## src/rtl/imem_fetch.sv

```systemverilog
// Instruction-fetch initiator: drives ROM word addresses, buffers {pc, inst} pairs for decode, and flushes on redirect.
// Optional macro IMEM_FETCH_BYPASS_EN forwards the ROM response straight to decode when the buffer is empty.
module imem_fetch #(
    parameter int          DEPTH    = 4,
    parameter logic [29:0] RESET_PC = 30'h0
) (
    input  logic        clk,
    input  logic        rst,
    output logic [29:0] addr,
    input  logic [31:0] inst,
    input  logic        redirect,
    input  logic [29:0] redirect_pc,
    output logic        fe_valid,
    input  logic        fe_ready,
    output logic [31:0] fe_inst,
    output logic [29:0] fe_pc
);
    localparam int          PW      = (DEPTH > 1) ? $clog2(DEPTH) : 1;
    localparam int          CW      = PW + 1;
    localparam logic [CW:0] DEPTH_C = (CW + 1)'(DEPTH);

    logic [29:0]   fetch_pc_q, fetch_pc_d;
    logic          pend_v_q, pend_v_d;
    logic [29:0]   pend_pc_q, pend_pc_d;
    logic [CW-1:0] count_q, count_d;
    logic [PW-1:0] head_q, head_d;
    logic [PW-1:0] tail_q, tail_d;
    logic [29:0]   buf_pc_q   [DEPTH];
    logic [31:0]   buf_inst_q [DEPTH];

    logic          issue;
    logic          push;
    logic          pop;
    logic          bypass;
    logic          buf_nonempty;
    logic [CW:0]   credit;

    assign addr         = redirect ? redirect_pc : fetch_pc_q;
    assign buf_nonempty = (count_q != '0);

    // Credit ignores a same-cycle pop so an in-flight response always has a free slot.
    assign credit = {1'b0, count_q} + {{CW{1'b0}}, pend_v_q};
    assign issue  = redirect || (credit < DEPTH_C);

`ifdef IMEM_FETCH_BYPASS_EN
    assign bypass = !buf_nonempty && pend_v_q && !redirect;
`else
    assign bypass = 1'b0;
`endif

    assign fe_valid = buf_nonempty || bypass;
    assign fe_inst  = bypass ? inst      : buf_inst_q[head_q];
    assign fe_pc    = bypass ? pend_pc_q : buf_pc_q[head_q];

    assign pop  = buf_nonempty && fe_ready;
    assign push = pend_v_q && !redirect && !(bypass && fe_ready);

    always_comb begin
        fetch_pc_d = fetch_pc_q;
        pend_v_d   = 1'b0;
        pend_pc_d  = pend_pc_q;
        count_d    = count_q;
        head_d     = head_q;
        tail_d     = tail_q;

        if (issue) begin
            pend_v_d   = 1'b1;
            pend_pc_d  = addr;
            fetch_pc_d = addr + 30'd1;
        end

        if (redirect) begin
            count_d = '0;
            head_d  = '0;
            tail_d  = '0;
        end else begin
            if (push) begin
                tail_d = tail_q + PW'(1);
            end
            if (pop) begin
                head_d = head_q + PW'(1);
            end
            case ({push, pop})
                2'b10:   count_d = count_q + CW'(1);
                2'b01:   count_d = count_q - CW'(1);
                default: count_d = count_q;
            endcase
        end
    end

    always_ff @(posedge clk or negedge rst) begin
        if (!rst) begin
            fetch_pc_q <= RESET_PC;
            pend_v_q   <= 1'b0;
            pend_pc_q  <= '0;
            count_q    <= '0;
            head_q     <= '0;
            tail_q     <= '0;
        end else begin
            fetch_pc_q <= fetch_pc_d;
            pend_v_q   <= pend_v_d;
            pend_pc_q  <= pend_pc_d;
            count_q    <= count_d;
            head_q     <= head_d;
            tail_q     <= tail_d;
        end
    end

    // Storage is cleared on reset so an empty buffer presents pc 0 / inst 0.
    always_ff @(posedge clk or negedge rst) begin
        if (!rst) begin
            for (int i = 0; i < DEPTH; i++) begin
                buf_pc_q[i]   <= '0;
                buf_inst_q[i] <= '0;
            end
        end else if (push) begin
            buf_pc_q[tail_q]   <= pend_pc_q;
            buf_inst_q[tail_q] <= inst;
        end
    end

endmodule

```

## config.mk

```make
export PLATFORM = asap7
export DESIGN_NAME = imem_fetch
export DESIGN_NICKNAME = d
export VERILOG_FILES = /design/src/rtl/imem_fetch.sv
export SDC_FILE = /design/constraint.sdc
export NUM_CORES = 1
export LEC_CHECK = 0
export ABC_AREA = 1
export BUFFER_PORTS_ARGS = -buffer_cell BUFx3_ASAP7_75t_R
export CAP_MARGIN = 20
export CORE_MARGIN = 2.5
export CORE_UTILIZATION = 45
export CORNER = WC
export CTS_CLUSTER_SIZE = 30
export DETAILED_ROUTE_END_ITERATION = 7
export HOLD_SLACK_MARGIN = 12.0
export PLACE_DENSITY = 0.64
export SLEW_MARGIN = 20
export SYNTH_ARGS = -nofsm -noshare
export SYNTH_HDL_FRONTEND = slang
export SYNTH_SLANG_ARGS = --single-unit
```

## constraint.sdc

```tcl
# times in ps, capacitances in fF
create_clock -name clk -period 460 [get_ports clk]
set_input_delay 92 -clock clk [delete_from_list [all_inputs] [get_ports clk]]
set_output_delay 92 -clock clk [all_outputs]
set_load 0.5 [all_outputs]
```

# Word-level counts from Yosys, hierarchy flattened
# Index checks and enable logic that the tools add are counted.
dict set report totals {
  reg_bits 316
  latchBits 0
  mem_bits_rw 0
  rom_bits 0
  input_bits 66
  out_inout_bits 93
  mem_count 0
}
dict set report op_classes {
  addsub 6
  multipliers 0
  div 0
  order_cmp 4
  n_eq_ne 2
  n_shift 0
  n_mux 20
  bitwise 2
  n_reduce_logical 9
}
# operator n
set ops {}
lappend ops {{$bwmux 128} 1}
lappend ops {{$bwmux 120} 1}
lappend ops {{$mux 30} 4}
lappend ops {{$mux 32} 3}
lappend ops {{$bmux 32 s2} 1}
lappend ops {{$demux 32 s2} 1}
lappend ops {{$bmux 30 s2} 1}
lappend ops {{$demux 30 s2} 1}
lappend ops {{$add 30x1->30 const B} 1}
lappend ops {{$mux 2} 4}
lappend ops {{$ge 3x3->1 const B} 2}
lappend ops {{$not 2->3} 2}
lappend ops {{$pmux 3 s2} 1}
lappend ops {{$reduce_bool 3->1} 2}
lappend ops {{$add 2x1->2 const B} 2}
lappend ops {{$add 3x1->4} 1}
lappend ops {{$lt 4x3->1 const B} 1}
lappend ops {{$reduce_bool 2->1} 2}
lappend ops {{$add 3x1->3 const B} 1}
lappend ops {{$logic_and 1x1->1} 3}
lappend ops {{$lt 3x1->1 const B} 1}
lappend ops {{$mux 3} 1}
lappend ops {{$sub 3x1->3 const B} 1}
lappend ops {{$eq 2x1->1 const B} 1}
lappend ops {{other kinds (4)} 4}

# Depth between registers and ports, before layout
# Gate-level depths: netlist (run 1).
dict set report depth {
  word_depth 6
  depth_mapped 11
  ltp_nobuf 10
}

# Least setup slack after synthesis (run 1)
# Ideal clock, no wire load.
dict set report synth_timing {
  kind {input -> register}
  startpoint {in redirect}
  endpoint {reg fetch_pc_q[2]}
  setup_ps 39.4
  arrival_time_ps 398.1
  required_time_ps 420.6
  slack_ps 22.5
  cell_stages 9
  n_path_buf 2
  path_cell_list {BUFx12f > NOR2x2 > INVx2 > NOR2x1 > AOI21x1 > INVx2 > BUFx3 > OR3x1 > OAI21x1}
}
dict set report synth_between {
  elab_chain_cells 2
}
# item line_no
set synth_lines {}
lappend synth_lines {{start: declaration} 11} ;# input logic redirect,
lappend synth_lines {{$mux 30} 38} ;# assign addr = redirect ? redirect_pc : fetch_pc_q;
lappend synth_lines {{$add 30x1->30} 69} ;# fetch_pc_d = addr + 30'd1;
lappend synth_lines {{end signal: assignment} 100} ;# fetch_pc_q <= fetch_pc_d;
lappend synth_lines {{end: declaration} 22} ;# logic [29:0] fetch_pc_q, fetch_pc_d;
# Several ways; a longest one is shown, not always the timed one.
# A chain may end at the register's enable or synchronous reset.

# Worst setup path after layout (run 1)
dict set report layout_timing {
  startpoint {reg head_q[0]}
  endpoint {out fe_inst[10]}
}
dict set report layout_between {
  elab_chain_cells 4
}
# item line_no
set layout_lines {}
lappend layout_lines {{start: declaration} 26} ;# logic [PW-1:0] head_q, head_d;
lappend layout_lines {{start signal: assignment} 97} ;# head_q <= '0;
lappend layout_lines {{start signal: assignment} 104} ;# head_q <= head_d;
lappend layout_lines {{$not 2->3 (implied by the code)} 52} ;# assign fe_inst = bypass ? inst : buf_inst_q[head_q];
lappend layout_lines {{$bmux 32 s2} 52}
lappend layout_lines {{$mux 32 (implied by the code) (2 in a row)} 52}
lappend layout_lines {{end: declaration} 15} ;# output logic [31:0] fe_inst,
# No other way between the ends. The select of a mux whose other input is x is not followed.

==> impl_metrics.ini, run 1 <==
[sta]
fin_crit_sh_pct = 119.4
fin_crit_ps = 549.2
tightestPinTransition_ps = 200.5
rsz0062_at_grt = yes
slew_headroom_pct = 37.36
setup_ws_ps = -89.15
finalHoldViolations = 0
finalMaxSlewViolations = 0
clock_skew_ps = 12.94
setup_viol = 62
fmax_mhz = 1821
setup_tns_ps = -4825

[cts]
cts.reportedPaths.clkPinSlew_ps = 23
tritoncts = done
worst_skew_pair.late_latency_ps = 128
clk_path_buf_depth = 3
cts_max_level = 1
cts_buffers = 20
clock-root-buffer = BUFx8
cts.sinks = 316

[synthesis]
synth_adder_area_share_pct = 0
ys_types = 28
synth_xor_area_share_pct = 0.4657
synth_top_area_cell = DFFASRHQNx1
syn_area_per_cell_um2 = 0.1434
synthTopCellsByArea = DFFASRHQNx1, AO21x1, NOR2x1, NAND2x1, BUFx2
synth-seq-cells = 316
synth_area_um2 = 244.2
synth_comb_area_leader = compound AO/OA/AOI/OAI gates
synth-simple-area-share_pct = 22.01
syn_inst = 1703
synth_top_area_share_pct = 49.05
seq_area_frac_synth_pct = 49.05
synth_compound_area_share_pct = 23.36
ys_warn_count = 1

[grt]
overflow = 0
grt_pass1_vias = 15860
track_usage_pct = 8.321
grt_max_degree = 57
grt_first_pass_wirelength_um = 8778

[finish]
final_util_pct = 56.67
finalNetCount = 2410
stdcell_area_um2 = 302.0
area_growth_pct = 23.67
diodes = 0
drive_gt1_share_pct = 23.75
layout_common_cells = AO21x1, NOR2x1, DFFASRHQNx1, TIEHIx1, BUFx3
final_common_cell = AO21x1

[critical_path]
regToRegStartpoint = fetch_pc_q[1]
worst_setup_path_start_kind = register
worstSetupPathType = reg2out
critical_path.startpoint = head_q[0]
cp.arrival_ps = 457
crit_fanout = 32
endpoint_kind = output pin
crit_slowest_cell = DFFASRHQNx1
r2r_slack_ps = 12
max_stage_delay_ps = 92
crit_chain = BUFx6f > BUFx6f > AO21x1 > AO21x1 > NAND2x1 > BUFx3
cp.required_ps = 368

[drt]
initialDrtViolationCount = 367
num_vias = 17330
routed_wl_um = 5626
routedWlPerCell_um = 2.225
drt-vias-per-instance = 6.856
dr.pass1.iters = 4
drcViolationCount = 0
final_antenna_net_count = 0

[pwr]
switchingPower_mw = 1.090
p_per_area_nw_per_um2 = 10660
finalPower_mw = 3.218
p_sw_share_pct = 33.87
p_comb_share_pct = 45.1
p_leak_nw = 2981
clockPowerShare_pct = 15.7
seq_power_share_pct = 39.2
p_int_mw = 2.125
ir_drop_v = 0.003371

[floorplan]
die-area_um2 = 800.6
core_um2 = 532.9
core.rowCount = 85
die_h_um = 28.30
die_w_um = 28.30
initial_core_util_pct = 45.83
pin_count = 159

[placed_design]
gp_congestion = 0.5482
dp_hpwl_um = 3977
placed_cell_area_um2 = 285.2
portBuffers = 158

[status]
violations = setup timing
status = finished, violations left

[hold_path]
hold_class = in2async

[job]
cap_violations = 0
[cell usage after synthesis]
cell,n
AO21x1,531
NOR2x1,337
DFFASRHQNx1,316
NAND2x1,139
BUFx2,104
INVx1,60
OAI21x1,54
NAND2x2,36
AND2x2,19
AOI21x1,17
OA21x2,16
OR2x2,11
AND3x1,9
NOR2x2,9
NAND3x1,8
OR3x1,6
XOR2x2,6
BUFx12f,4
BUFx3,4
BUFx6f,3
INVx2,3
OAI22x1,3
BUFx4f,2
NOR3x1,2
AO21x2,1
AOI22x1,1
TIEHIx1,1
XNOR2x1,1
[final cells by class]
cell class / instances / area [um^2]
clock inverter: 2 / 0.6415
clock buffer: 34 / 7.975
tap: 170 / 4.957
multi-input combinational: 1206 / 111.9
sequential: 316 / 119.8
inverter: 63 / 3.033
timing repair inverter: 1 / 0.08748
timing repair buffer: 420 / 39.77
tie: 316 / 13.82
fill: 2816 / 230.9
[final timing paths]
kind,cells after the start,to
min,3,buf_inst_q[58]
min reg2reg,1,pend_pc_q[11]
max,6,fe_inst[10]
min in group clk,3,buf_inst_q[7]
max in group asynchronous,3,fetch_pc_q[20]
max reg2reg,11,fetch_pc_q[21]
[worst max-delay path: cells and delay by family, from the launching register on]
kind	cells	cell delay [ps]
buffers and inverters	3	127
flip-flops	1	92
AO/OA/AOI/OAI	2	77
AND/OR/NAND/NOR	1	26
[routing by layer]
| metal | global-route usage, % | wire (um) |
|---|---|---|
| M2 | 20.04 | 2206 |
| M3 | 16.53 | 2656 |
| M4 | 2.667 | 631 |
| M5 | 1.328 | 132 |
| M6 | 0 | 0 |
| M7 | 0 | 0 |
[power by group through the flow]
stage	logic [mW]	registers, mW	clock network [mW]
2_1_floorplan	1.03	1.25	0
3_3_place_gp	1.39	1.27	0
3_5_place_dp	1.40	1.28	0
4_1_cts	1.45	1.26	0.512
5_1_grt	1.54	1.28	0.531
6_report	1.45	1.26	0.505
[metrics by stage]
step | hold WS (ps) | setup WS [ps] | cells
6_report | 16.67 | -89.15 | 2528
3_5_place_dp | 83.75 | -29.54 | 2414
3_3_place_gp | 82.19 | -22.06 | 2414
2_1_floorplan | 63.75 | 22.51 | 2018
4_1_cts | 17.59 | -90.47 | 2505
5_1_grt | 14.48 | -106.3 | 2528
[flip-flops by register name, summed over array words and instances (netlist names)]
| register | count |
|---|---|
| count_q | 3 |
| tail_q | 2 |
| pend_v_q | 1 |
| buf_pc_q | 120 |
| head_q | 2 |
| fetch_pc_q | 30 |
| pend_pc_q | 30 |
| buf_inst_q | 128 |
[logic make-up (layout without fill, tap and decap cells)]
family,Yosys count,after routing
buf+inv,180,520
compound gates,623,623
xor+xnor,7,7
flops,316,316
other cells,1,316
simple gates,576,576
[what timing repair did]
action | CTS | global route
setup buffers | 17 | 24
setup endpoints to repair | 76 | 97
endpoints found under the hold margin | 167 | 0
hold buffers | 34 | 0
cloned | 4 | 0
pin swaps | 24 | 20
Power figures use the tool's default switching activity.
==> inputs of run 2 (changes only) <==
clock period = 640 ps   (was 460 ps; I/O delays follow)
==> impl_metrics.ini, run 2 (same netlist as run 1, synthesis figures left out) <==
[drt]
final_antenna_net_count = 0
drt-vias-per-instance = 7.088
initialDrtViolationCount = 471
drcViolationCount = 0
routedWlPerCell_um = 2.335
num_vias = 16390
routed_wl_um = 5399
dr.pass1.iters = 4

[sta]
clock_skew_ps = 12.31
tightestPinTransition_ps = 216.8
setup_ws_ps = 24.65
fin_crit_ps = 615.4
finalMaxSlewViolations = 0
rsz0062_at_grt = no
slew_headroom_pct = 32.23
fmax_mhz = 1625
fin_crit_sh_pct = 96.15
setup_viol = 0
setup_tns_ps = 0
finalHoldViolations = 0

[critical_path]
worst_setup_path_start_kind = register
cp.arrival_ps = 487
crit_fanout = 63
endpoint_kind = output pin
cp.required_ps = 512
worstSetupPathType = reg2out

[cts]
cts_buffers = 19
tritoncts = done
cts.reportedPaths.clkPinSlew_ps = 23
clk_path_buf_depth = 3
cts.sinks = 316
cts_max_level = 1
clock-root-buffer = BUFx8
worst_skew_pair.late_latency_ps = 130

[job]
cap_violations = 0

[finish]
top_regs = buf_inst_q x128, buf_pc_q x120
finalNetCount = 2197
layout_common_cells = AO21x1, NOR2x1, DFFASRHQNx1, TIEHIx1, BUFx3
top_register = buf_inst_q
n_fill_cell = 2841
largest_reg_flops = 128
drive_gt1_share_pct = 16.06
diodes = 0
final_common_cell = AO21x1
area_growth_pct = 14.73

[grt]
overflow = 0
grt_first_pass_wirelength_um = 8445
grt_pass1_vias = 15000
track_usage_pct = 7.994
grt_max_degree = 73

[pwr]
finalPower_mw = 2.197
p_per_area_nw_per_um2 = 7841
ir_drop_v = 0.002494
p_leak_nw = 2483

[floorplan]
die_w_um = 28.30
core_um2 = 532.9
pin_count = 159
die-area_um2 = 800.6
initial_core_util_pct = 45.83
die_h_um = 28.30
core.rowCount = 85

[placed_design]
dp_hpwl_um = 3691
portBuffers = 158
gp_congestion = 0.5324
place_ws_ps = 38.66

[status]
status = completed

[hold_path]
hold_class = in2async
run 2: changes by cell type in the layout (fill, tap and decap cells not counted), moves of 2 or more:
cell,before,now
BUFx10,8,0
BUFx12f,10,1
BUFx16f,19,16
BUFx2,174,21
BUFx3,182,160
BUFx4f,5,3
BUFx5,2,11
BUFx6f,48,18
BUFx8,5,7
run 2: what timing repair did:
item,in CTS,in global routing
hold endpoints to repair,66,0
hold buffers,1,0
setup buffers,1,0
setup endpoints to repair,50,25
gates resized for setup,2,2
pin swaps,0,0
run 2: worst max-delay path, cell delays in order (launching register included):
cell and delay, ps:
DFFASRHQNx1 104, BUFx5 98, AO21x1 52, AO21x1 37, NAND2x1 26, BUFx3 31
run 2: power by group:
part / internal (mW) / switching, mW
registers: 0.758 / 0.151
clock network: 0.172 / 0.158
logic: 0.506 / 0.449
run 2: stage by stage:
step                      instance area (um^2)  hold WS, ps  instances  util, %
final                                    280.2        19.03       2312    52.58
after global routing                     280.2        14.73       2312    52.58
after CTS                                280.1        24.64       2312    52.57
after detailed placement                 272.8        86.38       2278    51.18
after global placement                   272.8        83.62       2278    51.18
after floorplan                          258.0        79.56       2018        -
run 2: area by class of cell:
| cell class | count | area [um^2] | share of cell area, % |
|---|---|---|---|
| inverter | 63 | 2.887 | 1.030 |
| clock buffer | 28 | 6.721 | 2.399 |
| tap | 170 | 4.957 | 1.769 |
| sequential | 316 | 119.8 | 42.75 |
| tie | 316 | 13.82 | 4.933 |
| multi-input combinational | 1206 | 111.9 | 39.95 |
| timing repair buffer | 209 | 19.68 | 7.025 |
| clock inverter | 4 | 0.3937 | 0.1405 |
run 2: worst paths after layout:
check                           cells past startpoint        endpoint           from  slack, ps
worst max-delay path                                5       fe_pc[29]      head_q[1]         25
worst min-delay path                                2  buf_inst_q[26]            rst         19
worst max register to register                      9  fetch_pc_q[25]       pend_v_q        136
worst min register to register                      1   fetch_pc_q[1]  fetch_pc_q[1]         86
max in group asynchronous                           3    buf_pc_q[55]            rst        388
min in group clk                                    2  buf_inst_q[39]        inst[7]         32
run 2: layer usage:
metal,wire length (um),vias up,GRT usage [%]
M1,-,6128,-
M4,559,100,2.455
M3,2510,859,15.41
M6,0,0,0
M7,0,-,0
M2,2208,9301,19.90
M5,121,0,1.303
==> inputs of run 3 (changes only) <==
PLACE_DENSITY = 0.66   (was 0.64)
clock period = 550 ps   (was 640 ps; I/O delays follow)
==> impl_metrics.ini, run 3 (same netlist as run 1, synthesis figures left out) <==
[status]
status = finished, violations left
violations = setup timing

[critical_path]
reg2regPathDepth = 9
endpoint_kind = output pin
crit_chain = BUFx6f > BUFx12f > AO21x1 > AO21x1 > NAND2x1 > BUFx3
worst_setup_path_start_kind = register
crit_fanout = 32
crit_slowest_cell = DFFASRHQNx1
max_stage_delay_ps = 100
cp.required_ps = 440
path_common_cell = AO21x1
cp.arrival_ps = 459
worstSetupPathType = reg2out

[placed_design]
gp_congestion = 0.5605
portBuffers = 158
place_ws_ps = 6.684
dp_hpwl_um = 3822

[pwr]
ir_drop_v = 0.002985
p_leak_nw = 2777
p_per_area_nw_per_um2 = 9046

[sta]
finalMaxSlewViolations = 0
setup_ws_ps = -19.11
rsz0062_at_grt = yes
setup_viol = 62
fmax_mhz = 1757
finalHoldViolations = 0
clock_skew_ps = 14.27
tightestPinTransition_ps = 244.5
fin_crit_ps = 569.1
fin_crit_sh_pct = 103.5
slew_headroom_pct = 23.59

[drt]
routed_wl_um = 5550
num_vias = 17030
routedWlPerCell_um = 2.300
final_antenna_net_count = 0
drcViolationCount = 0
drt-vias-per-instance = 7.058
initialDrtViolationCount = 518
dr.pass1.iters = 4

[grt]
grt_max_degree = 93
overflow = 0
track_usage_pct = 8.244
grt_pass1_vias = 15540
grt_first_pass_wirelength_um = 8682

[floorplan]
die_h_um = 28.30
die_w_um = 28.30
core.rowCount = 85
pin_count = 159
core_um2 = 532.9
initial_core_util_pct = 45.83
die-area_um2 = 800.6

[cts]
clock-root-buffer = BUFx8
cts.sinks = 316
clk_path_buf_depth = 3
tritoncts = done
worst_skew_pair.late_latency_ps = 130
cts_buffers = 20
cts_max_level = 1
cts.reportedPaths.clkPinSlew_ps = 22

[finish]
finalNetCount = 2295
final_common_cell = AO21x1
area_growth_pct = 19.84
final_util_pct = 54.92
layout_common_cells = AO21x1, NOR2x1, DFFASRHQNx1, TIEHIx1, BUFx3
diodes = 0
top_regs = buf_inst_q x128, buf_pc_q x120
top_register = buf_inst_q
drive_gt1_share_pct = 19.84
largest_reg_flops = 128

[hold_path]
hold_class = in2reg
hold_depth = 2

[job]
cap_violations = 0
[run 3: worst paths after layout]
check / start / to / slack, ps
worst min register to register: pend_pc_q[11] / pend_pc_q[11] / 83
worst max register to register: count_q[0] / fetch_pc_q[18] / 71
min in group asynchronous: rst / buf_pc_q[99] / 30
worst min-delay path: inst[2] / buf_inst_q[66] / 20
max in group asynchronous: rst / pend_pc_q[27] / 374
worst max-delay path: head_q[0] / fe_pc[29] / -19
[run 3: per-layer routing]
| layer | vias up | routed length [um] | track usage (%) |
|---|---|---|---|
| M1 | 6326 | - | - |
| M2 | 9590 | 2186 | 20.20 |
| M3 | 1024 | 2565 | 15.96 |
| M4 | 90 | 691 | 2.980 |
| M5 | 2 | 108 | 1.139 |
| M6 | 0 | 0 | 0 |
| M7 | - | 0 | 0 |
[run 3: through the flow]
| stage | setup TNS [ps] | power [mW] | cells | hold slack [ps] | cell area, um^2 |
|---|---|---|---|---|---|
| after floorplan | 0 | 1.905 | 2018 | 79.56 | 258.0 |
| after global placement | 0 | 2.193 | 2328 | 83.30 | 277.3 |
| after detailed placement | 0 | 2.205 | 2328 | 83.23 | 277.3 |
| after CTS | -720.0 | 2.660 | 2403 | 12.90 | 291.1 |
| after global routing | -1712 | 2.756 | 2413 | 12.91 | 292.7 |
| final | -525.0 | 2.648 | 2413 | 19.99 | 292.7 |
[run 3: worst max-delay path, delay by kind of cell, from the launching register on]
family,cells,cell delay [ps]
buffers and inverters,3,120
AO/OA/AOI/OAI,2,73
flip-flops,1,100
AND/OR/NAND/NOR,1,32
[run 3: area by class of cell]
cell class | count | area, um^2
clock buffers | 25 | 7.086
clock inverters | 11 | 1.589
fillers | 2773 | 240.2
inverters | 63 | 3.003
multi-input cells | 1206 | 111.9
flip-flops and latches | 316 | 119.8
well taps | 170 | 4.957
tie cells | 316 | 13.82
repair buffers | 304 | 30.33
repair inverters | 2 | 0.1750
[run 3: what timing repair did]
action                                 CTS  global route
hold buffers                            27             6
gates cloned                             4             0
setup buffers                            8             2
gates resized for setup                 55             1
pin swaps                               19            18
setup endpoints to repair               62            62
endpoints found under the hold margin  111            10
[run 3: where the power goes]
part	leakage [nW]	internal (mW)	switching [mW]	total [mW]
combinational	1860	0.625	0.540	1.17
clock	174	0.223	0.200	0.423
sequential	740	0.882	0.175	1.06
total	2780	1.73	0.915	2.65
